==> config.mk <==
export PLATFORM = asap7
export DESIGN_NAME = uart_tx_gen_flat
export DESIGN_NICKNAME = d
export VERILOG_FILES = /design/src/rtl/uart_tx_gen_if.sv /design/src/rtl/uart_tx_gen.sv /design/src/flat_wrapper.sv
export SDC_FILE = /design/constraint.sdc
export NUM_CORES = 1
export LEC_CHECK = 0
export ABC_AREA = 1
export BUFFER_PORTS_ARGS = -buffer_cell BUFx3_ASAP7_75t_R
export CAP_MARGIN = 40
export CORE_ASPECT_RATIO = 1.4
export CORE_MARGIN = 1.5
export CORE_UTILIZATION = 63
export CORNER = BC
export CTS_BUF_LIST = BUFx2_ASAP7_75t_R
export DETAILED_ROUTE_END_ITERATION = 10
export PLACE_DENSITY_LB_ADDON = 0.25
export SETUP_SLACK_MARGIN = 50.0
export SLEW_MARGIN = 30
export SYNTH_ARGS = -nofsm -noshare
export SYNTH_HDL_FRONTEND = slang
export SYNTH_SLANG_ARGS = --single-unit
==> constraint.sdc <==
# times in ps, capacitances in fF
create_clock -name clk -period 260 [get_ports clk]
set_clock_uncertainty 20 [all_clocks]
set_input_delay 13 -clock clk [delete_from_list [all_inputs] [get_ports clk]]
set_output_delay 13 -clock clk [all_outputs]
set_load 1 [all_outputs]
==> src/rtl/uart_tx_gen_if.sv <==
// uart_tx_gen_if: word-in / serial-out port bundle for the UART transmitter.
// Latency: none, plain wires between the word source and the transmitter.
// Backpressure: the source may only count a word as taken when din_vld and rdy are both high.
interface uart_tx_gen_if #(
    parameter int DATA_W = 8
);
    logic              din_vld;
    logic [DATA_W-1:0] din;
    logic              dout;
    logic              rdy;
    logic              busy;

    // Word source side.
    modport master (
        output din_vld,
        output din,
        input  dout,
        input  rdy,
        input  busy
    );

    // Transmitter side.
    modport slave (
        input  din_vld,
        input  din,
        output dout,
        output rdy,
        output busy
    );
endinterface

==> src/rtl/uart_tx_gen.sv <==
// uart_tx_gen: UART serialiser that sends start, DATA_W bits LSB first, optional parity and 1-2 stop bits.
// Latency: dout drops for the start bit on the first clk edge after the accept edge; all outputs are registered.
// Backpressure: rdy low when the word store is full; a din_vld while rdy is low is dropped.
// Build option: define UART_TX_FIFO_EN for a FIFO_DEPTH-entry FIFO, otherwise a single holding register.
module uart_tx_gen #(
    parameter int CLK_DIV    = 2604,
    parameter int DATA_W     = 8,
    parameter int PARITY     = 0,
    parameter int STOP_BITS  = 1,
    parameter int FIFO_DEPTH = 4
) (
    input  logic         clk,
    input  logic         rst_n,
    uart_tx_gen_if.slave bus
);

    // Reject out-of-range configurations at elaboration.
    if (CLK_DIV < 2 || CLK_DIV > 65535) begin : g_bad_clk_div
        $error("uart_tx_gen: CLK_DIV must be 2..65535");
    end
    if (DATA_W < 5 || DATA_W > 9) begin : g_bad_data_w
        $error("uart_tx_gen: DATA_W must be 5..9");
    end
    if (PARITY < 0 || PARITY > 2) begin : g_bad_parity
        $error("uart_tx_gen: PARITY must be 0, 1 or 2");
    end
    if (STOP_BITS < 1 || STOP_BITS > 2) begin : g_bad_stop_bits
        $error("uart_tx_gen: STOP_BITS must be 1 or 2");
    end
    if (FIFO_DEPTH < 2 || FIFO_DEPTH > 16 || (FIFO_DEPTH & (FIFO_DEPTH - 1)) != 0) begin : g_bad_depth
        $error("uart_tx_gen: FIFO_DEPTH must be a power of two in 2..16");
    end

    localparam int                 CNT_W     = $clog2(CLK_DIV);
    localparam int                 IDX_W     = $clog2(DATA_W);
    localparam logic [CNT_W-1:0]   CNT_LAST  = CNT_W'(CLK_DIV - 1);
    localparam logic [IDX_W-1:0]   IDX_LAST  = IDX_W'(DATA_W - 1);
    localparam logic               STOP_LAST = 1'(STOP_BITS - 1);

    typedef enum logic [2:0] {
        S_IDLE,
        S_START,
        S_DATA,
        S_PARITY,
        S_STOP
    } state_t;

    state_t            state_q, state_d;
    logic [CNT_W-1:0]  cnt_q, cnt_d;
    logic [IDX_W-1:0]  bit_idx_q, bit_idx_d;
    logic              stop_idx_q, stop_idx_d;
    logic [DATA_W-1:0] shift_q, shift_d;
    logic              par_q, par_d;
    logic              dout_q, dout_d;
    logic              rdy_q, rdy_d;
    logic              busy_q, busy_d;

    // Word store handshake: push takes din, pop hands the head word to the serialiser.
    logic              push;
    logic              pop;
    logic              pend;
    logic              pend_d;
    logic [DATA_W-1:0] head;
    logic              bit_end;

    assign push    = bus.din_vld && rdy_q;
    assign bit_end = (cnt_q == CNT_LAST);

    // Parity bit that makes data-plus-parity ones odd (PARITY=1) or even (PARITY=2).
    function automatic logic parity_of(input logic [DATA_W-1:0] w);
        if (PARITY == 1) begin
            return ~(^w);
        end
        return ^w;
    endfunction

    // Frame sequencer: picks the next state, the next line level and when to pop a word.
    always_comb begin
        state_d    = state_q;
        cnt_d      = cnt_q;
        bit_idx_d  = bit_idx_q;
        stop_idx_d = stop_idx_q;
        shift_d    = shift_q;
        par_d      = par_q;
        dout_d     = dout_q;
        pop        = 1'b0;

        // Bit-period timer only runs while a frame is on the line.
        if (state_q != S_IDLE) begin
            cnt_d = bit_end ? '0 : cnt_q + 1'b1;
        end

        case (state_q)
            S_IDLE: begin
                dout_d = 1'b1;
                if (pend) begin
                    pop     = 1'b1;
                    state_d = S_START;
                    dout_d  = 1'b0;
                end
            end
            S_START: begin
                if (bit_end) begin
                    state_d   = S_DATA;
                    dout_d    = shift_q[0];
                    shift_d   = shift_q >> 1;
                    bit_idx_d = '0;
                end
            end
            S_DATA: begin
                if (bit_end) begin
                    if (bit_idx_q == IDX_LAST) begin
                        if (PARITY != 0) begin
                            state_d = S_PARITY;
                            dout_d  = par_q;
                        end else begin
                            state_d    = S_STOP;
                            dout_d     = 1'b1;
                            stop_idx_d = 1'b0;
                        end
                    end else begin
                        bit_idx_d = bit_idx_q + 1'b1;
                        dout_d    = shift_q[0];
                        shift_d   = shift_q >> 1;
                    end
                end
            end
            S_PARITY: begin
                if (bit_end) begin
                    state_d    = S_STOP;
                    dout_d     = 1'b1;
                    stop_idx_d = 1'b0;
                end
            end
            S_STOP: begin
                if (bit_end) begin
                    if (stop_idx_q == STOP_LAST) begin
                        // Chain straight into the next start bit when a word is waiting.
                        if (pend) begin
                            pop     = 1'b1;
                            state_d = S_START;
                            dout_d  = 1'b0;
                        end else begin
                            state_d = S_IDLE;
                            dout_d  = 1'b1;
                        end
                    end else begin
                        stop_idx_d = 1'b1;
                    end
                end
            end
            default: begin
                state_d = S_IDLE;
                dout_d  = 1'b1;
            end
        endcase

        // Latch the word and its parity at the moment it leaves the store.
        if (pop) begin
            shift_d = head;
            par_d   = parity_of(head);
            cnt_d   = '0;
        end
    end

`ifdef UART_TX_FIFO_EN
    localparam int             PTR_W = $clog2(FIFO_DEPTH);
    localparam logic [PTR_W:0] FULL  = (PTR_W + 1)'(FIFO_DEPTH);

    logic [DATA_W-1:0] mem_q [FIFO_DEPTH];
    logic [DATA_W-1:0] mem_d [FIFO_DEPTH];
    logic [PTR_W-1:0]  wr_ptr_q, wr_ptr_d;
    logic [PTR_W-1:0]  rd_ptr_q, rd_ptr_d;
    logic [PTR_W:0]    count_q, count_d;

    assign pend   = (count_q != '0);
    assign head   = mem_q[rd_ptr_q];
    assign pend_d = (count_d != '0);
    assign rdy_d  = (count_d != FULL);

    // FIFO bookkeeping; a push and pop in the same cycle leave occupancy unchanged.
    always_comb begin
        mem_d    = mem_q;
        wr_ptr_d = wr_ptr_q;
        rd_ptr_d = rd_ptr_q;
        count_d  = count_q;
        if (push) begin
            mem_d[wr_ptr_q] = bus.din;
            wr_ptr_d        = wr_ptr_q + 1'b1;
        end
        if (pop) begin
            rd_ptr_d = rd_ptr_q + 1'b1;
        end
        case ({push, pop})
            2'b10:   count_d = count_q + 1'b1;
            2'b01:   count_d = count_q - 1'b1;
            default: count_d = count_q;
        endcase
    end

    // FIFO pointers and occupancy; reset empties the FIFO.
    always_ff @(posedge clk or negedge rst_n) begin
        if (!rst_n) begin
            wr_ptr_q <= '0;
            rd_ptr_q <= '0;
            count_q  <= '0;
        end else begin
            wr_ptr_q <= wr_ptr_d;
            rd_ptr_q <= rd_ptr_d;
            count_q  <= count_d;
        end
    end

    // FIFO storage needs no reset; occupancy decides what is valid.
    always_ff @(posedge clk) begin
        mem_q <= mem_d;
    end
`else
    logic [DATA_W-1:0] hold_q, hold_d;
    logic              hold_vld_q, hold_vld_d;

    assign pend   = hold_vld_q;
    assign head   = hold_q;
    assign pend_d = hold_vld_d;
    // Single slot: accept only when fully idle with nothing waiting.
    assign rdy_d  = (state_d == S_IDLE) && !hold_vld_d;

    // Holding register fill and drain.
    always_comb begin
        hold_d     = hold_q;
        hold_vld_d = hold_vld_q;
        if (pop) begin
            hold_vld_d = 1'b0;
        end
        if (push) begin
            hold_d     = bus.din;
            hold_vld_d = 1'b1;
        end
    end

    // Holding register state; reset discards any waiting word.
    always_ff @(posedge clk or negedge rst_n) begin
        if (!rst_n) begin
            hold_q     <= '0;
            hold_vld_q <= 1'b0;
        end else begin
            hold_q     <= hold_d;
            hold_vld_q <= hold_vld_d;
        end
    end
`endif

    assign busy_d = (state_d != S_IDLE) || pend_d;

    // Sequencer and output registers; reset drives the line idle-high at once.
    always_ff @(posedge clk or negedge rst_n) begin
        if (!rst_n) begin
            state_q    <= S_IDLE;
            cnt_q      <= '0;
            bit_idx_q  <= '0;
            stop_idx_q <= 1'b0;
            shift_q    <= '0;
            par_q      <= 1'b0;
            dout_q     <= 1'b1;
            rdy_q      <= 1'b0;
            busy_q     <= 1'b0;
        end else begin
            state_q    <= state_d;
            cnt_q      <= cnt_d;
            bit_idx_q  <= bit_idx_d;
            stop_idx_q <= stop_idx_d;
            shift_q    <= shift_d;
            par_q      <= par_d;
            dout_q     <= dout_d;
            rdy_q      <= rdy_d;
            busy_q     <= busy_d;
        end
    end

    assign bus.dout = dout_q;
    assign bus.rdy  = rdy_q;
    assign bus.busy = busy_q;

endmodule

==> src/flat_wrapper.sv <==
// flat-port wrapper written by rule: the top's interface ports become plain ports
module uart_tx_gen_flat 
#(
    parameter int CLK_DIV    = 2604,
    parameter int DATA_W     = 8,
    parameter int PARITY     = 0,
    parameter int STOP_BITS  = 1,
    parameter int FIFO_DEPTH = 4
)
  (clk, rst_n, bus_din_vld, bus_din, bus_dout, bus_rdy, bus_busy);
  uart_tx_gen_if #(.DATA_W(DATA_W)) bus_i ();
  input  logic clk;
  input  logic rst_n;
  input wire logic [$bits(bus_i.din_vld)-1:0] bus_din_vld;
  input wire logic [$bits(bus_i.din)-1:0] bus_din;
  output wire logic [$bits(bus_i.dout)-1:0] bus_dout;
  output wire logic [$bits(bus_i.rdy)-1:0] bus_rdy;
  output wire logic [$bits(bus_i.busy)-1:0] bus_busy;
  assign bus_i.din_vld = bus_din_vld;
  assign bus_i.din = bus_din;
  assign bus_dout = bus_i.dout;
  assign bus_rdy = bus_i.rdy;
  assign bus_busy = bus_i.busy;
  uart_tx_gen #(.CLK_DIV(CLK_DIV), .DATA_W(DATA_W), .PARITY(PARITY), .STOP_BITS(STOP_BITS), .FIFO_DEPTH(FIFO_DEPTH)) u_core (.clk(clk), .rst_n(rst_n), .bus(bus_i));
endmodule
==> asap7_excerpts/config.mk <==
# Some lines of asap7/config.mk
# The design's config.mk overrides what is set with ?=.
export DONT_USE_CELLS          = *x1p*_ASAP7* *xp*_ASAP7*
export DONT_USE_CELLS          += SDF* ICG*
export PLACE_DENSITY ?= 0.60
export MIN_ROUTING_LAYER       ?= M2
export MIN_CLK_ROUTING_LAYER   ?= M4
export MAX_ROUTING_LAYER       ?= M7
==> asap7_excerpts/tech.lef <==
# Some lines of asap7/lef/asap7_tech_1x_201209.lef
LAYER M2
  TYPE ROUTING ;
  DIRECTION HORIZONTAL ;
  WIDTH 0.018 ;
  PITCH 0.045 0.036 ;
END M2
LAYER M3
  TYPE ROUTING ;
  DIRECTION VERTICAL ;
  PITCH 0.036 ;
  WIDTH 0.018 ;
END M3
LAYER M4
  TYPE ROUTING ;
  DIRECTION HORIZONTAL ;
  PITCH 0.048 ;
  WIDTH 0.024 ;
END M4
LAYER M5
  TYPE ROUTING ;
  DIRECTION VERTICAL ;
  PITCH 0.048 ;
  WIDTH 0.024 ;
END M5
LAYER M6
  TYPE ROUTING ;
  DIRECTION HORIZONTAL ;
  PITCH 0.064 ;
  WIDTH 0.032 ;
END M6
LAYER M7
  TYPE ROUTING ;
  DIRECTION VERTICAL ;
  PITCH 0.064 ;
  WIDTH 0.032 ;
  TYPE ROUTING ;
  DIRECTION VERTICAL ;
END M7
# Some lines of asap7/lef/asap7sc7p5t_28_R_1x_220121a.lef
SITE asap7sc7p5t
  CLASS CORE ;
  SIZE 0.054 BY 0.270 ;
END asap7sc7p5t
==> asap7_excerpts/setRC.tcl <==
# Some lines of asap7/setRC.tcl
# kohm/um and fF/um, for estimates until the routed wires are extracted.
set_layer_rc -layer M2 -resistance 4.62311E-02 -capacitance 1.84542E-01
set_layer_rc -layer M3 -resistance 3.63251E-02 -capacitance 1.53955E-01
set_layer_rc -layer M4 -resistance 2.03083E-02 -capacitance 1.89434E-01
set_layer_rc -layer M5 -resistance 1.93005E-02 -capacitance 1.71593E-01
set_layer_rc -layer M6 -resistance 1.18619E-02 -capacitance 1.76146E-01
set_layer_rc -layer M7 -resistance 1.25311E-02 -capacitance 1.47030E-01
set_wire_rc -signal -resistance 3.23151E-02 -capacitance 1.73323E-01
set_wire_rc -clock -resistance 5.13971E-02 -capacitance 1.44549E-01
==> asap7_excerpts/cells.lib <==
/* Parts of the Liberty data used for synthesis and timing (excerpt, values as in the source). It
   holds, for a selection of cell families, the type with the most instances after synthesis (run
   1). It also covers part of the worst setup path after synthesis (run 1). Delay tables are given
   for some arcs of that path, cut to the rows and columns near its slews and loads. Of an arc's
   conditions, only those that set its delay on the path are kept. Units and nominal conditions, the
   same in each file, are given once. Everything else is left out. */
/* asap7/lib/NLDM/asap7sc7p5t_INVBUF_RVT_FF_nldm_220122.lib.gz */
library (asap7sc7p5t_INVBUF_RVT_FF_nldm_211120) {
  delay_model : table_lookup;
  capacitive_load_unit (1,ff);
  leakage_power_unit : "1pW";
  time_unit : "1ps";
  voltage_unit : "1V";
  nom_temperature : 0;
  nom_voltage : 0.77;
  operating_conditions (PVT_0P77V_0C) {
    process : 1;
    temperature : 0;
    voltage : 0.77;
  }
  lu_table_template (delay_template_7x7_x1) {
    variable_1 : input_net_transition;
    variable_2 : total_output_net_capacitance;
  }
  cell (INVx1_ASAP7_75t_R) {
    area : 0.04374;
    leakage_power () {
      value : 32.6162;
    }
    pin (Y) {
      direction : output;
      function : "!A";
    }
    pin (A) {
      direction : input;
      capacitance : 0.683716;
    }
  }
  cell (INVx5_ASAP7_75t_R) {
    area : 0.10206;
    pin (Y) {
      direction : output;
      function : "!A";
      timing () {
        related_pin : "A";
        timing_sense : negative_unate;
        timing_type : combinational;
        cell_fall (delay_template_7x7_x1) {
          index_1 ("40, 80");
          index_2 ("2.88, 5.76, 11.52, 23.04");
          values ( \
            "8.20061, 11.4463, 16.4159, 24.1455", \
            "10.0308, 14.3484, 21.0467, 31.2758" \
          );
        }
      }
    }
    pin (A) {
      direction : input;
      capacitance : 3.22842;
    }
  }
}
/* asap7/lib/NLDM/asap7sc7p5t_OA_RVT_FF_nldm_211120.lib.gz */
library (asap7sc7p5t_OA_RVT_FF_nldm_211120) {
  lu_table_template (delay_template_7x7_x1) {
    variable_1 : input_net_transition;
    variable_2 : total_output_net_capacitance;
  }
  cell (OAI21x1_ASAP7_75t_R) {
    area : 0.11664;
    leakage_power () {
      value : 91.5746;
    }
    pin (Y) {
      direction : output;
      function : "(!A1 * !A2) + (!B)";
      timing () {
        related_pin : "B";
        timing_sense : negative_unate;
        timing_type : combinational;
        when : "(!A1 * A2)";
        cell_fall (delay_template_7x7_x1) {
          index_1 ("10, 20, 40");
          index_2 ("1.44, 2.88");
          values ( \
            "9.36725, 12.2977", \
            "11.7389, 15.2334", \
            "14.8063, 19.3571" \
          );
        }
      }
    }
    pin (A1) {
      direction : input;
      capacitance : 1.23921;
    }
    pin (A2) {
      direction : input;
      capacitance : 1.07892;
    }
    pin (B) {
      direction : input;
      capacitance : 1.37889;
    }
  }
}
/* asap7/lib/NLDM/asap7sc7p5t_SIMPLE_RVT_FF_nldm_211120.lib.gz */
library (asap7sc7p5t_SIMPLE_RVT_FF_nldm_250407) {
  lu_table_template (delay_template_7x7) {
    variable_1 : input_net_transition;
    variable_2 : total_output_net_capacitance;
  }
  cell (NAND2x1_ASAP7_75t_R) {
    area : 0.08748;
    cell_leakage_power : 73.0228;
    leakage_power () {
      value : 73.0228;
    }
    pin (Y) {
      direction : output;
      function : "(!A) + (!B)";
    }
    pin (A) {
      direction : input;
      capacitance : 1.07898;
    }
    pin (B) {
      direction : input;
      capacitance : 1.08055;
    }
  }
  cell (NAND2x2_ASAP7_75t_R) {
    area : 0.1458;
    pin (Y) {
      direction : output;
      function : "(!A) + (!B)";
      timing () {
        related_pin : "A";
        timing_sense : negative_unate;
        timing_type : combinational;
        cell_rise (delay_template_7x7) {
          index_1 ("10, 20, 40");
          index_2 ("2.88, 5.76, 11.52");
          values ( \
            "11.3785, 15.3199, 23.0438", \
            "14.6549, 18.7669, 26.515", \
            "19.5022, 24.8643, 33.517" \
          );
        }
      }
      timing () {
        related_pin : "B";
        timing_sense : negative_unate;
        timing_type : combinational;
        cell_fall (delay_template_7x7) {
          index_1 ("10, 20, 40");
          index_2 ("1.44, 2.88, 5.76, 11.52, 23.04");
          values ( \
            "6.33679, 8.18775, 11.2237, 17.1119, 28.8092", \
            "7.66387, 10.1078, 13.9841, 20.1783, 31.9038", \
            "9.16517, 12.4305, 17.5801, 25.558, 38.0818" \
          );
        }
      }
    }
    pin (A) {
      direction : input;
      capacitance : 2.09909;
    }
    pin (B) {
      direction : input;
      capacitance : 2.22176;
    }
  }
  cell (NOR2x1_ASAP7_75t_R) {
    area : 0.08748;
    cell_leakage_power : 45.8729;
    leakage_power () {
      value : 45.8729;
    }
    pin (Y) {
      direction : output;
      function : "(!A * !B)";
    }
    pin (A) {
      direction : input;
      capacitance : 1.08944;
    }
    pin (B) {
      direction : input;
      capacitance : 1.10419;
    }
  }
  cell (NOR2x2_ASAP7_75t_R) {
    area : 0.1458;
    pin (Y) {
      direction : output;
      function : "(!A * !B)";
      timing () {
        related_pin : "B";
        timing_sense : negative_unate;
        timing_type : combinational;
        cell_rise (delay_template_7x7) {
          index_1 ("5, 10, 20, 40");
          index_2 ("1.44, 2.88, 5.76");
          values ( \
            "6.09016, 8.06951, 11.8775", \
            "7.48035, 9.57951, 13.4041", \
            "9.25752, 12.0381, 16.54", \
            "11.6423, 15.2468, 21.14" \
          );
        }
      }
    }
    pin (A) {
      direction : input;
      capacitance : 2.10831;
    }
    pin (B) {
      direction : input;
      capacitance : 2.22658;
    }
  }
}
/* asap7/lib/NLDM/asap7sc7p5t_SEQ_RVT_FF_nldm_220123.lib */
library (asap7sc7p5t_SEQ_RVT_FF_nldm_220123) {
  lu_table_template (delay_template_7x7) {
    variable_1 : input_net_transition;
    variable_2 : total_output_net_capacitance;
  }
  cell (DFFASRHQNx1_ASAP7_75t_R) {
    area : 0.37908;
    leakage_power () {
      value : 190.671;
    }
    pin (QN) {
      direction : output;
      function : "IQN";
      timing () {
        related_pin : "CLK";
        timing_sense : non_unate;
        timing_type : rising_edge;
        cell_rise (delay_template_7x7) {
          index_1 ("5, 10");
          index_2 ("5.76, 11.52");
          values ( \
            "55.9834, 72.4464", \
            "57.5094, 74.0094" \
          );
        }
      }
    }
    pin (CLK) {
      direction : input;
      capacitance : 0.503152;
    }
    pin (D) {
      direction : input;
      capacitance : 0.623429;
    }
    pin (RESETN) {
      direction : input;
      capacitance : 0.802909;
    }
    pin (SETN) {
      direction : input;
      capacitance : 1.16446;
    }
    ff (IQN,IQNN) {
      clear : "!SETN";
      clocked_on : "CLK";
      next_state : "!D";
      preset : "!RESETN";
    }
  }
}
After elaboration in Yosys (flattened, before gate mapping)
Index checks and enable logic that the tools add are counted.
Widths: inputs -> output; s select.
{"block": "word_totals", "mem_count": 0, "elab_cells": 85, "latch_bits": 0, "output_inout_bits": 3, "mem_bits_rw": 0, "input_bits": 11, "mem_bits_ro": 0, "reg_bits": 39}
{"block": "classes", "n_mul": 0, "n_reduce_logical": 16, "n_eq_ne": 16, "n_bitwise": 0, "shifts": 0, "div_mod_pow": 0, "mux": 41, "order_cmp": 0, "addsub": 2}
{"op": "$mux 12", "n": 3}
{"op": "$mux 8", "n": 4}
{"op": "$mux 3", "n": 10}
{"op": "$mux 1", "n": 18}
{"op": "$pmux 8 s2", "n": 1}
{"op": "$pmux 3 s5", "n": 1}
{"op": "$add 12x1->12 const B", "n": 1}
{"op": "$eq 12x12->1 const B", "n": 1}
{"op": "$reduce_bool 3->1", "n": 4}
{"op": "$ne 2x1->1 const B", "n": 5}
{"op": "$reduce_and 5->1", "n": 2}
{"op": "$reduce_and 4->1", "n": 2}
{"op": "$eq 3x2->1 const B", "n": 2}
{"op": "$eq 3x3->1 const B", "n": 2}
{"op": "$logic_not 3->1", "n": 2}
{"op": "$ne 3x1->1 const B", "n": 2}
{"op": "$pmux 3 s2", "n": 1}
{"op": "$pmux 1 s5", "n": 1}
{"op": "$ne 2x2->1 const B", "n": 2}
{"op": "$reduce_bool 2->1", "n": 2}
{"op": "$add 3x1->3 const B", "n": 1}
{"op": "$eq 3x1->1 const B", "n": 1}
{"op": "$ne 3x2->1 const B", "n": 1}
{"op": "$pmux 1 s3", "n": 1}
{"op": "other kinds (4)", "n": 5}

Depth between registers and ports, before layout
Gate-level depths: netlist (run 1).
{"block": "depth", "depth_word": 8, "depth_mapped": 10, "ltp_nobuf": 10}

Worst setup path after synthesis (run 1)
OpenSTA, ideal clock, no wires.
{"block": "synth_path", "path_kind": "register to register", "from": "register u_core.state_q[2]", "to": "register u_core.shift_q[4]", "period_less_slack_ps": 242.3, "slack_ps": 17.7, "required_ps": 225.1, "arrival_time_ps": 207.4, "path_buffers": 0, "path_stages_with_launch": 11, "setup_time_ps": 14.9, "cell_sequence": "DFFASRHQNx1 > INVx5 > NOR2x2 > NAND2x1 > NAND2x2 > NAND2x2 > INVx1 > NAND2x2 > NAND2x2 > OAI21x1 > NAND2x2"}
{"block": "synth_via", "elab_chain_len": 4, "elab_cells_between_ends": 12, "classes_between": "eq/ne: 6; mux: 3; reduce/logical: 3"}
{"item": "start, declared", "line": "uart_tx_gen.sv:48", "source": "state_t state_q, state_d;"}
{"item": "start signal, assigned", "line": "uart_tx_gen.sv:268", "source": "state_q <= state_d;"}
{"item": "$eq 3x3->1 or $logic_not 3->1 (tied branches)", "line": "uart_tx_gen.sv:93", "source": "case (state_q)"}
{"item": "$pmux 1 s2", "line": "uart_tx_gen.sv:93"}
{"item": "$ne 3x1->1 (no source line) (tied with other cells)"}
{"item": "$reduce_and 4->1 (no source line)"}
{"item": "end signal, assigned", "line": "uart_tx_gen.sv:272", "source": "shift_q <= shift_d;"}
{"item": "end, declared", "line": "uart_tx_gen.sv:52", "source": "logic [DATA_W-1:0] shift_q, shift_d;"}
Parallel ways exist; a longest one is shown, timed or not.
A chain may end at the register's enable or synchronous reset.

Worst setup path in the final report (run 1)
{"block": "layout_path", "from": "register u_core.state_q[2]", "to": "register u_core.shift_q[5]"}
Same word-level chain as after synthesis.

Use of the excerpt's cells after synthesis (run 1)
{"lib_cell": "NOR2x1", "n": 41, "area_um2": 3.587}
{"lib_cell": "DFFASRHQNx1", "n": 38, "area_um2": 14.405}
{"lib_cell": "NAND2x1", "n": 37, "area_um2": 3.237}
{"lib_cell": "INVx1", "n": 29, "area_um2": 1.268}
{"lib_cell": "OAI21x1", "n": 19, "area_um2": 2.216}
{"lib_cell": "NAND2x2", "n": 18, "area_um2": 2.624}
{"lib_cell": "NOR2x2", "n": 4, "area_um2": 0.583}
{"lib_cell": "INVx5", "n": 1, "area_um2": 0.102}
{"lib_cell": "types not in the excerpt (21)", "n": 78, "area_um2": 8.486}
{"lib_cell": "total", "n": 265, "area_um2": 36.508}

Cell delays on the worst setup path before layout (run 1)
OpenSTA, ideal clock, no wires.
{"block": "synth_path_start", "path_kind": "register to register", "launch_clk_at_ps": 0.0}
{"lib_cell": "DFFASRHQNx1", "arc": "CLK->QN", "edges": "rise->rise", "input_slew_ps": 0.0, "fanout": 5, "load_cap_fF": 7.68, "cell_delay_ps": 59.9, "out_arrival_ps": 59.9}
{"lib_cell": "INVx5", "arc": "A->Y", "edges": "rise->fall", "input_slew_ps": 54.7, "fanout": 5, "load_cap_fF": 6.41, "cell_delay_ps": 13.1, "out_arrival_ps": 73.1}
{"lib_cell": "NOR2x2", "arc": "B->Y", "edges": "fall->rise", "input_slew_ps": 17.2, "fanout": 4, "load_cap_fF": 3.57, "cell_delay_ps": 12.4, "out_arrival_ps": 85.5}
{"lib_cell": "NAND2x1", "arc": "B->Y", "edges": "rise->fall", "input_slew_ps": 19.7, "fanout": 3, "load_cap_fF": 4.24, "cell_delay_ps": 16.6, "out_arrival_ps": 102.1}
{"lib_cell": "NAND2x2", "arc": "A->Y", "edges": "fall->rise", "input_slew_ps": 25.5, "fanout": 4, "load_cap_fF": 5.17, "cell_delay_ps": 19.5, "out_arrival_ps": 121.6}
{"lib_cell": "NAND2x2", "arc": "B->Y", "edges": "rise->fall", "input_slew_ps": 24.0, "fanout": 3, "load_cap_fF": 2.39, "cell_delay_ps": 9.7, "out_arrival_ps": 131.3}
{"lib_cell": "INVx1", "arc": "A->Y", "edges": "fall->rise", "input_slew_ps": 12.5, "fanout": 1, "load_cap_fF": 2.22, "cell_delay_ps": 11.6, "out_arrival_ps": 142.9}
{"lib_cell": "NAND2x2", "arc": "B->Y", "edges": "rise->fall", "input_slew_ps": 16.2, "fanout": 9, "load_cap_fF": 10.36, "cell_delay_ps": 17.8, "out_arrival_ps": 160.7}
{"lib_cell": "NAND2x2", "arc": "A->Y", "edges": "fall->rise", "input_slew_ps": 29.4, "fanout": 5, "load_cap_fF": 6.69, "cell_delay_ps": 23.0, "out_arrival_ps": 183.7}
{"lib_cell": "OAI21x1", "arc": "B->Y", "edges": "rise->fall", "input_slew_ps": 29.2, "fanout": 1, "load_cap_fF": 2.22, "cell_delay_ps": 15.3, "out_arrival_ps": 199.0}
{"lib_cell": "NAND2x2", "arc": "B->Y", "edges": "fall->rise", "input_slew_ps": 19.2, "fanout": 1, "load_cap_fF": 0.62, "cell_delay_ps": 8.4, "out_arrival_ps": 207.4}
{"block": "synth_path_end", "arrival_time_ps": 207.4, "required_ps": 225.1, "slack_ps": 17.7}

==> run summary, run 1 <==
==================================================================================
Nature of the critical path startpoint                                    register
Biggest area consumer among synthesized cells                          DFFASRHQNx1
Required time worst endpoint                                                267 ps
X dimension of the die                                                     9.43 um
CTS tree                                                                      done
Total wire length                                                           885 um
Synthesized flop and latch total                                                38
Element type at the critical path end                                     register
Worst vdd ir                                                               1.78 mV
Crit-path max cell delay                                                     61 ps
Boundary Pins                                                                   14
Max-capacitance violation count                                                  0
Proportion of power drawn by flip-flops and latches                          53.1%
Fraction of the core area covered by cells at the end of the flow            92.2%
Core Rows                                                                       32
Slowest stage cell, crit path                                          DFFASRHQNx1
Final weighted congestion in routability-driven placement                    0.542
Number of warning messages in the yosys log                                      1
Max_slew headroom                                                            60.7%
Reg-to-reg endpoint                                                   u_core.shift_q[5]$_DFFE_PN0P_
Post-Syn Area per Cell                                                 0.138 sq um
CP arrival                                                                  230 ps
Amount of wire on M4 after detailed routing                                  83 um
Class of the tightest hold or removal check                               in2async
Number of pins with negative max-slew slack in the final report                  0
Post-synth ARST share                                                         100%
Critical Path Most Common Cell                                             NAND2x2
Overall global routing resource usage                                        9.80%
DRC viols                                                                        0
Post-layout minimum cycle time                                              223 ps
Ratio of final minimum period to clock period                                85.8%
Synth top area cells                                                  DFFASRHQNx1 39%, NOR2x1 9.8%, NAND2x1 8.9%
Post-synthesis cell area                                                36.5 sq um
H-tree levels                                                                    2
Sinks on Clock Net                                                              38
Buffer cell driving the clock tree root                                      BUFx2
Static leakage power                                                       35.3 nW
Antenna diode count                                                              0
Critical path peak fanout                                                        5
Largest buffer count on any clock path                                           2
Critical path endpoint                                                u_core.shift_q[5]$_DFFE_PN0P_
Global-route wire length before repair                                     1.41 mm
Cell Int Power                                                            0.195 mW
Num CTS Buffers                                                                  5
Area share of the largest cell type after synthesis                          39.5%
Synthesis-to-finish area growth                                              39.1%
Origin of the critical flop-to-flop path                              u_core.state_q[2]$_DFF_PN0_
Pin count of the biggest net entering global routing                            39
Portion of the post-synthesis area used by sequential elements               39.5%
Number of global-route vias before repair                                    2,832
Overflow after GRT                                                               0
Number of input and output port buffers inserted                                13
Full die area                                                            113 sq um
Height of the die                                                          12.0 um
Initial DRC Count                                                               61
Switching pwr                                                            0.0893 mW
Combinational power share                                                     8.5%
Drt wl/cell                                                                1.84 um
Aggregate negative setup slack                                                0 ps
Part of the total power dissipated in the clock network                      38.4%
Post-DRT Antenna Nets                                                            0
Clk Latency, worst-skew pair                                                 40 ps
Slew at the pin closest to its max-slew limit                               126 ps
Most frequent cells after synthesis                                   41 x NOR2x1, 38 x DFFASRHQNx1, 37 x NAND2x1
Net switching share of the total power                                       31.4%
Setup repair after global routing missed its margin                           true
Type of the worst setup path                                               reg2reg
Standard cell core area                                                 55.1 sq um
Clock slew seen by the registers of the worst setup and hold paths           27 ps
Critical-path cell list                                               NAND2x1, NOR2x1, NAND2x1, NAND2x2, INVx2, NAND2x2, NAND2x2, OAI21x1, NAND2x2
Share of final-layout standard cells stronger than drive strength 1          42.3%
Start point of the critical path                                      u_core.state_q[2]$_DFF_PN0_
Peak Freq                                                                 4480 MHz
Length of the first detailed-routing pass in iterations                          4
Cell count after synthesis                                                     265
Most common flop cell mapped by yosys                                  DFFASRHQNx1
Setup-failing EPs final                                                          0
Pwr dens                                                              5590 mW/mm^2
M2 routed wirelength after detailed routing                                 255 um
Half-perimeter wire length after detailed placement                         466 um
Count of nets after finishing                                                  426
Setup slack of the most critical reg-to-reg path                             37 ps
Status                                                                   completed
Post-synthesis cell type count                                                  29
Routed via count                                                             3,018
Endpoints failing hold                                                           0
Most numerous cell in the Yosys netlist                                     NOR2x1
Length in cells of the worst reg-to-reg path                                     9
Average via count per standard cell                                           6.29
Sum of M3 wire segment lengths after detailed routing                       529 um
Starting Density                                                             66.3%
==================================================================================
[metal layers]
metal  vias up  track usage [%]  part of all wire, %
M1        1102                -                    -
M2        1639             18.4                   29
M3         251             23.4                   60
M4          26             2.39                  9.4
M5           0             2.61                  1.9
M6           0                0                    0
M7           -                0                    0
[critical path: cells and delay by family (launching register included)]
family | cells | cell delay [ps]
buf+inv | 1 | 9
simple gates | 7 | 102
compound gates | 1 | 16
flops | 1 | 61
[layout by cell type (no fill, tap or decap), types with 5 or more instances in the layout]
master,instances
AND3x1,11
AO21x1,15
AOI21x1,13
BUFx2,42
BUFx3,65
BUFx6f,9
DFFASRHQNx1,38
INVx1,24
INVx2,7
NAND2x1,31
NAND2x2,24
NAND3x1,5
NOR2x1,34
NOR2x2,11
NOR3x1,7
OAI21x1,19
TIEHIx1,38
[kinds of logic after synthesis]
kind of cell              after synthesis  synth area share, %
and+or+nand+nor                       133                 38.1
other                                   1                0.120
AOI/OAI and AO/OA                      53                 15.9
xor gates and xnor gates                1                0.439
DFF                                    38                 39.5
buffers and inverters                  39                 5.99
[flip-flops by register name, summed over array words and instances, names as in the netlist]
register and cells:
u_core.shift_q 8, u_core.bus.rdy 1, u_core.cnt_q 12, u_core.bus.busy 1
u_core.state_q 3, u_core.hold_vld_q 1, u_core.head 8, u_core.bit_idx_q 3
u_core.bus.dout 1
[power by group through the flow]
stage | clock network [mW] | registers [mW] | logic (mW)
CTS | 0.106 | 0.151 | 0.0225
detailed placement | 0 | 0.156 | 0.0138
finish | 0.109 | 0.151 | 0.0242
floorplan | 0 | 0.156 | 0.00502
global placement | 0 | 0.156 | 0.0137
global route | 0.115 | 0.151 | 0.0255
[per-stage QoR]
stage | total power, mW | cells | area [sq um] | setup WS [ps] | hold slack (ps)
2_1_floorplan | 0.161 | 302 | 38.7 | 23.9 | -32.8
3_3_place_gp | 0.170 | 385 | 42.0 | 24.6 | 6.57
3_5_place_dp | 0.170 | 385 | 42.0 | 22.2 | 6.73
4_1_cts | 0.279 | 466 | 49.4 | 40.2 | 7.21
5_1_grt | 0.291 | 480 | 50.8 | 30.4 | 6.22
6_report | 0.284 | 480 | 50.8 | 36.9 | 5.20
[worst min path at each step]
stage / slack [ps] / cells after the start / from / endpoint
2_1_floorplan: -33 / 0 / rst_n / u_core.bus.dout$_DFFE_PN1P_
3_3_place_gp: 7 / 1 / rst_n / u_core.head[7]$_DFFE_PN0P_
3_5_place_dp: 7 / 1 / rst_n / u_core.head[6]$_DFFE_PN0P_
4_1_cts: 7 / 5 / bus_din_vld / u_core.bus.busy$_DFF_PN0_
5_1_grt: 6 / 5 / bus_din_vld / u_core.bus.busy$_DFF_PN0_
6_report: 5 / 4 / rst_n / u_core.head[6]$_DFFE_PN0P_
[area by class of cell]
type                    instances  area (sq um)
flip-flops and latches         38          14.4
inverters                      35          1.84
fillers                       145          4.27
multi-input cells             187          20.8
well taps                      64          1.87
clock inverters                 2         0.117
clock buffers                   6         0.437
repair buffers                110          9.62
tie cells                      38          1.66
[repair_timing]
action / in CTS / in global routing
gates resized for setup: 16 / 4
pin swaps: 24 / 20
setup endpoints to repair: 22 / 26
setup buffers: 37 / 14
hold buffers: 36 / 0
hold endpoints to repair: 48 / 0
No activity file was read; power rests on OpenSTA's default activity.
==> inputs of run 2 (changes only) <==
--- a/config.mk
+++ b/config.mk
@@ -15,7 +15,7 @@
 export CTS_BUF_LIST = BUFx2_ASAP7_75t_R
 export DETAILED_ROUTE_END_ITERATION = 10
 export PLACE_DENSITY_LB_ADDON = 0.25
-export SETUP_SLACK_MARGIN = 50.0
+export SETUP_SLACK_MARGIN = 2.0
 export SLEW_MARGIN = 30
 export SYNTH_ARGS = -nofsm -noshare
 export SYNTH_HDL_FRONTEND = slang
==> run 2 against run 1 <==
  * Cell count decreased by 10%
  * Sequential cell count unchanged
  * Die area unchanged
  * Clock power about the same
  * Worst hold slack worse by 1.6 ps
  * Critical endpoint unchanged
==> run summary, run 2 (synthesis gave the netlist of run 1 again) <==
==================================================================================
Setup slack of the most critical reg-to-reg path                             13 ps   was 37 ps
Combinational power share                                                     8.3%   was 8.5%
Buffer and inverter count on the worst path                                      2   was 1
Starting Density                                                             66.3%   unchanged
X dimension of the die                                                     9.43 um   unchanged
Aggregate negative setup slack                                                0 ps   unchanged
Standard cell core area                                                 55.1 sq um   unchanged
Buffer cell driving the clock tree root                                      BUFx2   unchanged
Share of final-layout standard cells stronger than drive strength 1          29.2%   was 42.3%
Global-route wire length before repair                                     1.23 mm   was 1.41 mm
Setup repair after global routing missed its margin                          false   was true
Static leakage power                                                       26.3 nW   was 35.3 nW
Element type at the critical path end                                     register   unchanged
Drt wl/cell                                                                1.67 um   was 1.84 um
Overflow after GRT                                                               0   unchanged
CP delay by family, top                                               simple AND/OR/NAND/NOR gates   unchanged
Count of placed standard cells including taps                                  387   was 385
Critical path peak fanout                                                        6   was 5
Sinks on Clock Net                                                              38   unchanged
Slew at the pin closest to its max-slew limit                               125 ps   was 126 ps
Full die area                                                            113 sq um   unchanged
Class of the tightest hold or removal check                               in2async   unchanged
Required time worst endpoint                                                267 ps   about the same
Reg-to-reg endpoint                                                   u_core.shift_q[5]$_DFFE_PN0P_   unchanged
Setup-failing EPs final                                                          0   unchanged
Post-layout total power                                                   0.285 mW   was 0.284 mW
Post-layout minimum cycle time                                              247 ps   was 223 ps
Clock slew seen by the registers of the worst setup and hold paths           27 ps   about the same
Antenna diode count                                                              0   unchanged
Number of input and output port buffers inserted                                13   unchanged
Proportion of power drawn by flip-flops and latches                          52.9%   was 53.1%
Num CTS Buffers                                                                  5   unchanged
Half-perimeter wire length after detailed placement                         491 um   was 466 um
Switching pwr                                                            0.0924 mW   was 0.0893 mW
Pin count of the biggest net entering global routing                            39   unchanged
Routed via count                                                             2,609   was 3,018
Nature of the critical path startpoint                                    register   unchanged
Clk Latency, worst-skew pair                                                 41 ps   was 40 ps
Placed cell areas                                                       41.7 sq um   was 42.0 sq um
Max_slew headroom                                                            61.1%   was 60.7%
Number of pins with negative max-slew slack in the final report                  0   unchanged
Overall global routing resource usage                                        8.29%   was 9.80%
Core Rows                                                                       32   unchanged
Part of the total power dissipated in the clock network                      38.8%   was 38.4%
Most frequent cells in the layout                                     41 x NOR2x1, 41 x BUFx2, 38 x DFFASRHQNx1, 38 x TIEHIx1, 37 x NAND2x1   was 65 x BUFx3, 42 x BUFx2, 38 x DFFASRHQNx1, 38 x TIEHIx1, 34 x NOR2x1
Cell Int Power                                                            0.193 mW   was 0.195 mW
Post-CTS setup buffer count                                                      0   was 37
Net switching share of the total power                                       32.4%   was 31.4%
Post-placement setup slack                                                 21.4 ps   was 22.2 ps
Initial DRC Count                                                               46   was 61
Length of the first detailed-routing pass in iterations                          3   was 4
Average via count per standard cell                                           6.05   was 6.29
Slowest stage cell, crit path                                          DFFASRHQNx1   unchanged
Total wire length                                                           718 um   was 885 um
Critical-path cell list                                               INVx5, NOR2x2, NAND2x1, NAND2x2, NAND2x2, INVx1, NAND2x2, NAND2x2, OAI21x1, NAND2x2   was NAND2x1, NOR2x1, NAND2x1, NAND2x2, INVx2, NAND2x2, NAND2x2, OAI21x1, NAND2x2
Number of global-route vias before repair                                    2,600   was 2,832
CP arrival                                                                  254 ps   was 230 ps
DRC viols                                                                        0   unchanged
Boundary Pins                                                                   14   unchanged
Crit-path max cell delay                                                     59 ps   was 61 ps
Fill cells                                                                     243   was 145
Origin of the critical flop-to-flop path                              u_core.state_q[2]$_DFF_PN0_   unchanged
Max-capacitance violation count                                                  0   unchanged
Count of nets after finishing                                                  377   was 426
Post-DRT Antenna Nets                                                            0   unchanged
Peak Freq                                                                 4040 MHz   was 4480 MHz
Critical Path Most Common Cell                                             NAND2x2   unchanged
Worst Hold Slack                                                           3.65 ps   was 5.20 ps
CTS tree                                                                      done   unchanged
Final Instance Count excl. Fillers                                             431   was 480
Final Worst Setup Slack                                                    12.7 ps   was 36.9 ps
Largest buffer count on any clock path                                           2   unchanged
Status                                                                   completed   unchanged
Height of the die                                                          12.0 um   unchanged
Length in cells of the worst reg-to-reg path                                    10   was 9
Number of flip-flops under the largest register name                            12   unchanged
Endpoints failing hold                                                           0   unchanged
Ratio of final minimum period to clock period                                95.1%   was 85.8%
Worst vdd ir                                                               2.39 mV   was 1.78 mV
Largest Register                                                      u_core.cnt_q   unchanged
Final weighted congestion in routability-driven placement                    0.529   was 0.542
Post-cts repair resize count                                                     0   was 16
Post-route design area                                                  44.9 sq um   was 50.8 sq um
Synthesis-to-finish area growth                                              23.0%   was 39.1%
Fraction of the core area covered by cells at the end of the flow            81.6%   was 92.2%
Type of the worst setup path                                               reg2reg   unchanged
H-tree levels                                                                    2   unchanged
Pwr dens                                                              6350 mW/mm^2   was 5590 mW/mm^2
==================================================================================
[run 2: final cells by class]
cell class | instances | area (sq um) | share of cell area, %
clock buffers | 5 | 0.365 | 0.811
clock inverters | 3 | 0.204 | 0.454
inverters | 35 | 1.74 | 3.86
multi-input cells | 187 | 19.9 | 44.2
flip-flops and latches | 38 | 14.4 | 32.1
well taps | 64 | 1.87 | 4.15
tie cells | 38 | 1.66 | 3.70
repair buffers | 61 | 4.81 | 10.7
[run 2: per-layer routing]
layer | global-route usage, % | share of wire [%] | routed length [um]
M2 | 16.3 | 32 | 227
M3 | 19.4 | 59 | 425
M4 | 1.88 | 7.4 | 53
M5 | 2.00 | 1.7 | 12
M6 | 0 | 0 | 0
M7 | 0 | 0 | 0
[run 2: worst max path at each step]
stage / start / slack (ps) / to / depth (start not counted)
floorplan: u_core.state_q[2]$_DFF_PN0_ / 18 / u_core.shift_q[4]$_DFFE_PN0P_ / 10
global placement: u_core.state_q[2]$_DFF_PN0_ / 23 / u_core.shift_q[6]$_DFFE_PN0P_ / 10
detailed placement: u_core.state_q[2]$_DFF_PN0_ / 21 / u_core.shift_q[5]$_DFFE_PN0P_ / 10
CTS: u_core.state_q[2]$_DFF_PN0_ / 16 / u_core.shift_q[2]$_DFFE_PN0P_ / 10
global route: u_core.state_q[2]$_DFF_PN0_ / 6 / u_core.shift_q[6]$_DFFE_PN0P_ / 10
finish: u_core.state_q[2]$_DFF_PN0_ / 13 / u_core.shift_q[5]$_DFFE_PN0P_ / 10
[run 2: power by group through the flow]
stage | Clock, mW | Sequential (mW) | Combinational (mW)
floorplan | 0 | 0.156 | 0.00502
global placement | 0 | 0.156 | 0.0137
detailed placement | 0 | 0.156 | 0.0138
CTS | 0.109 | 0.151 | 0.0226
global route | 0.116 | 0.151 | 0.0251
finish | 0.111 | 0.151 | 0.0236
[run 2: timing repair]
item | in CTS | in global routing
endpoints found under the hold margin | 47 | 0
endpoints found under the setup margin | 0 | 0
hold buffers | 36 | 0
[run 2: worst register-to-register path, stage delays in order (launching register included)]
cell         delay (ps)
DFFASRHQNx1          59
INVx5                13
NOR2x2               13
NAND2x1              19
NAND2x2              22
NAND2x2              11
INVx1                12
NAND2x2              15
NAND2x2              25
OAI21x1              17
NAND2x2               9
==> inputs of run 3 (changes only) <==
--- a/config.mk
+++ b/config.mk
@@ -10,7 +10,7 @@
 export CAP_MARGIN = 40
 export CORE_ASPECT_RATIO = 1.4
 export CORE_MARGIN = 1.5
-export CORE_UTILIZATION = 63
+export CORE_UTILIZATION = 57
 export CORNER = BC
 export CTS_BUF_LIST = BUFx2_ASAP7_75t_R
 export DETAILED_ROUTE_END_ITERATION = 10
==> constraint.sdc (replaced) <==
# times in ps, capacitances in fF
create_clock -name clk -period 205 [get_ports clk]
set_clock_uncertainty 20 [all_clocks]
set_input_delay 10.25 -clock clk [delete_from_list [all_inputs] [get_ports clk]]
set_output_delay 10.25 -clock clk [all_outputs]
set_load 1 [all_outputs]
==> run 3 against run 2 <==
  * The run now ends with negative setup slack unresolved
  * Sequential cell count is the same
  * Count of clock-buffer cells in the layout is the same
  * Clock power grew 36%
  * Cell count grew 18%
  * Via count grew 14%
  * Routed wire length grew 21%
  * Combinational power grew 30%
  * Register-to-register slack lost 25 ps
  * Worst setup slack lost 25 ps
  * Maximum frequency grew 14%
  * Die area grew 7.5%
  * Largest power group unchanged
==> run summary, run 3 (synthesis gave the netlist of run 1 again) <==
==================================================================================
Number of input and output port buffers inserted                                13   unchanged
Critical Path Most Common Cell                                             NAND2x2   unchanged
Overall global routing resource usage                                        9.12%   was 8.29%
Length in cells of the worst reg-to-reg path                                    10   unchanged
Number of pins with negative max-slew slack in the final report                  0   unchanged
Standard cell core area                                                 62.0 sq um   was 55.1 sq um
Crit-path max cell delay                                                     53 ps   was 59 ps
Number of cells on the worst hold path                                           5
Largest Register                                                      u_core.cnt_q   unchanged
Count of nets after finishing                                                  451   was 377
M4 demand-to-capacity share in global routing                                2.38%   was 1.88%
Fill cells                                                                     220   was 243
Final Worst Setup Slack                                                   -12.2 ps   was 12.7 ps
M3 usage in global routing                                                   23.7%   was 19.4%
Critical path peak fanout                                                        8   was 6
Synthesis-to-finish area growth                                              45.6%   was 23.0%
Origin of the critical flop-to-flop path                              u_core.state_q[0]$_DFF_PN0_   was u_core.state_q[2]$_DFF_PN0_
Post-DRT Antenna Nets                                                            0   unchanged
Half-perimeter wire length after detailed placement                         536 um   was 491 um
Nature of the critical path startpoint                                    register   unchanged
Setup slack of the most critical reg-to-reg path                            -12 ps   was 13 ps
Worst Hold End                                                        u_core.bus.busy$_DFF_PN0_
Clk Latency, worst-skew pair                                                 43 ps   was 41 ps
CTS tree                                                                      done   unchanged
Layer carrying the most global-route usage                                      M3   unchanged
Most frequent cells in the layout                                     84 x BUFx3, 42 x BUFx2, 38 x DFFASRHQNx1, 38 x TIEHIx1, 35 x NOR2x1   was 41 x NOR2x1, 41 x BUFx2, 38 x DFFASRHQNx1, 38 x TIEHIx1, 37 x NAND2x1
Core Rows                                                                       34   was 32
Reg-to-reg endpoint                                                   u_core.shift_q[0]$_DFFE_PN0P_   was u_core.shift_q[5]$_DFFE_PN0P_
Max-capacitance violation count                                                  0   unchanged
Num CTS Buffers                                                                  5   unchanged
Initial DRC Count                                                               49   was 46
Average via count per standard cell                                           5.83   was 6.05
Critical-path cell list                                               BUFx3, BUFx3, NAND2x2, NAND2x2, NAND2x2, INVx2, NAND2x2, BUFx6f, AOI21x1, AOI21x1   was INVx5, NOR2x2, NAND2x1, NAND2x2, NAND2x2, INVx1, NAND2x2, NAND2x2, OAI21x1, NAND2x2
Class of the tightest hold or removal check                                 in2reg   was in2async
Setup-failing EPs final                                                         25   was 0
Footprint of the multi-input gates                                      20.6 sq um   was 19.9 sq um
Slowest stage cell, crit path                                          DFFASRHQNx1   unchanged
X dimension of the die                                                     9.76 um   was 9.43 um
Hold path startpoint                                                   bus_din_vld
Buffer cell driving the clock tree root                                      BUFx2   unchanged
Endpoints failing hold                                                           0   unchanged
Worst vdd ir                                                               2.35 mV   was 2.39 mV
M2 routing resource usage after global routing                               15.2%   was 16.3%
Max_slew headroom                                                            60.0%   was 61.1%
Ratio of final minimum period to clock period                                 106%   was 95.1%
Status                                                                complete, but fails checks   was completed
Final weighted congestion in routability-driven placement                    0.528   was 0.529
Routed via count                                                             2,969   was 2,609
Number of flip-flops under the largest register name                            12   unchanged
Total wire length                                                           871 um   was 718 um
Sequential standard cell area                                           14.4 sq um   unchanged
Static leakage power                                                       39.1 nW   was 26.3 nW
Worst Hold Slack                                                           4.10 ps   was 3.65 ps
Pin count of the biggest net entering global routing                            39   unchanged
Element type at the critical path end                                     register   unchanged
H-tree levels                                                                    2   unchanged
Fraction of the core area covered by cells at the end of the flow            85.8%   was 81.6%
Post-layout minimum cycle time                                              217 ps   was 247 ps
Clock slew seen by the registers of the worst setup and hold paths           32 ps   was 27 ps
DRC viols                                                                        0   unchanged
Share of final-layout standard cells stronger than drive strength 1          44.7%   was 29.2%
CP arrival                                                                  226 ps   was 254 ps
Sinks on Clock Net                                                              38   unchanged
Number of global-route vias before repair                                    2,936   was 2,600
Full die area                                                            122 sq um   was 113 sq um
Starting Density                                                             58.9%   was 66.3%
Drt wl/cell                                                                1.71 um   was 1.67 um
Peak Freq                                                                 4600 MHz   was 4040 MHz
Slew at the pin closest to its max-slew limit                               128 ps   was 125 ps
Boundary Pins                                                                   14   unchanged
Length of the first detailed-routing pass in iterations                          4   was 3
Violations in the final reports                                       negative setup slack
Overflow after GRT                                                               0   unchanged
Height of the die                                                          12.5 um   was 12.0 um
Pwr dens                                                              7030 mW/mm^2   was 6350 mW/mm^2
Required time worst endpoint                                                214 ps   was 267 ps
Setup repair after global routing missed its margin                           true   was false
Commonest non-fill, non-tap cell in the layout                               BUFx3
Largest buffer count on any clock path                                           2   unchanged
Type of the worst setup path                                               reg2reg   unchanged
Antenna diode count                                                              0   unchanged
Global-route wire length before repair                                     1.40 mm   was 1.23 mm
==================================================================================
-- run 3: cell count changes in the layout (fill, tap and decap cells not counted), moves of 3 or more --
| cell | change |
|---|---|
| BUFx3 | +59 |
| BUFx6f | +13 |
| INVx1 | -3 |
| INVx3 | +3 |
| NAND2x1 | -6 |
| NAND2x2 | +6 |
| NOR2x1 | -6 |
| NOR2x2 | +6 |
-- run 3: power breakdown --
group	internal, mW	switching, mW
logic	0.0136	0.0171
registers	0.191	0
clock network	0.0432	0.108
-- run 3: how the worst max path moves through the flow --
stage / slack [ps] / start / depth (start not counted) / to
finish: -12 / u_core.state_q[0]$_DFF_PN0_ / 10 / u_core.shift_q[0]$_DFFE_PN0P_
global route: -17 / u_core.cnt_q[1]$_DFFE_PN0P_ / 9 / u_core.shift_q[2]$_DFFE_PN0P_
CTS: -7 / u_core.state_q[2]$_DFF_PN0_ / 10 / u_core.shift_q[1]$_DFFE_PN0P_
detailed placement: -10 / u_core.state_q[0]$_DFF_PN0_ / 7 / u_core.cnt_q[4]$_DFFE_PN0P_
global placement: -7 / u_core.state_q[0]$_DFF_PN0_ / 7 / u_core.cnt_q[4]$_DFFE_PN0P_
floorplan: -31 / u_core.cnt_q[9]$_DFFE_PN0P_ / 9 / u_core.shift_q[4]$_DFFE_PN0P_
-- run 3: layer usage --
layer | routed length (um) | vias up
M1 | - | 1153
M2 | 251 | 1627
M3 | 527 | 166
M4 | 69 | 23
M5 | 22 | 0
M6 | 0 | 0
M7 | 0 | -
-- run 3: cell type report --
cell class | count | share of cell area (%)
multi-input combinational | 187 | 38.8
sequential | 38 | 27.1
timing repair buffer | 135 | 22.7
tap | 68 | 3.73
inverter | 35 | 3.37
tie | 38 | 3.13
clock buffer | 5 | 0.686
clock inverter | 3 | 0.466
-- run 3: critical path, delay by kind of cell (launching register included) --
kind                   cells  cell delay (ps)
AO/OA/AOI/OAI              2               21
AND/OR/NAND/NOR            4               45
flip-flops                 1               53
buffers and inverters      4               62
-- run 3: repair_timing --
action,in CTS,in global routing
setup buffers,13,10
pin swaps,29,19
hold buffers,36,1
resized for setup,14,1
endpoints found under the setup margin,24,27
hold endpoints to repair,48,5
-- run 3: stage by stage --
step | TNS [ps] | setup slack, ps | cells | area (sq um) | total power [mW]
6_report | -185 | -12.2 | 509 | 53.2 | 0.373
5_1_grt | -305 | -17.3 | 509 | 53.2 | 0.382
4_1_cts | -93.4 | -7.45 | 499 | 52.2 | 0.369
3_5_place_dp | -67.0 | -9.50 | 442 | 47.1 | 0.215
3_3_place_gp | -38.9 | -6.60 | 442 | 47.1 | 0.215
2_1_floorplan | -374 | -31.1 | 302 | 38.7 | 0.204
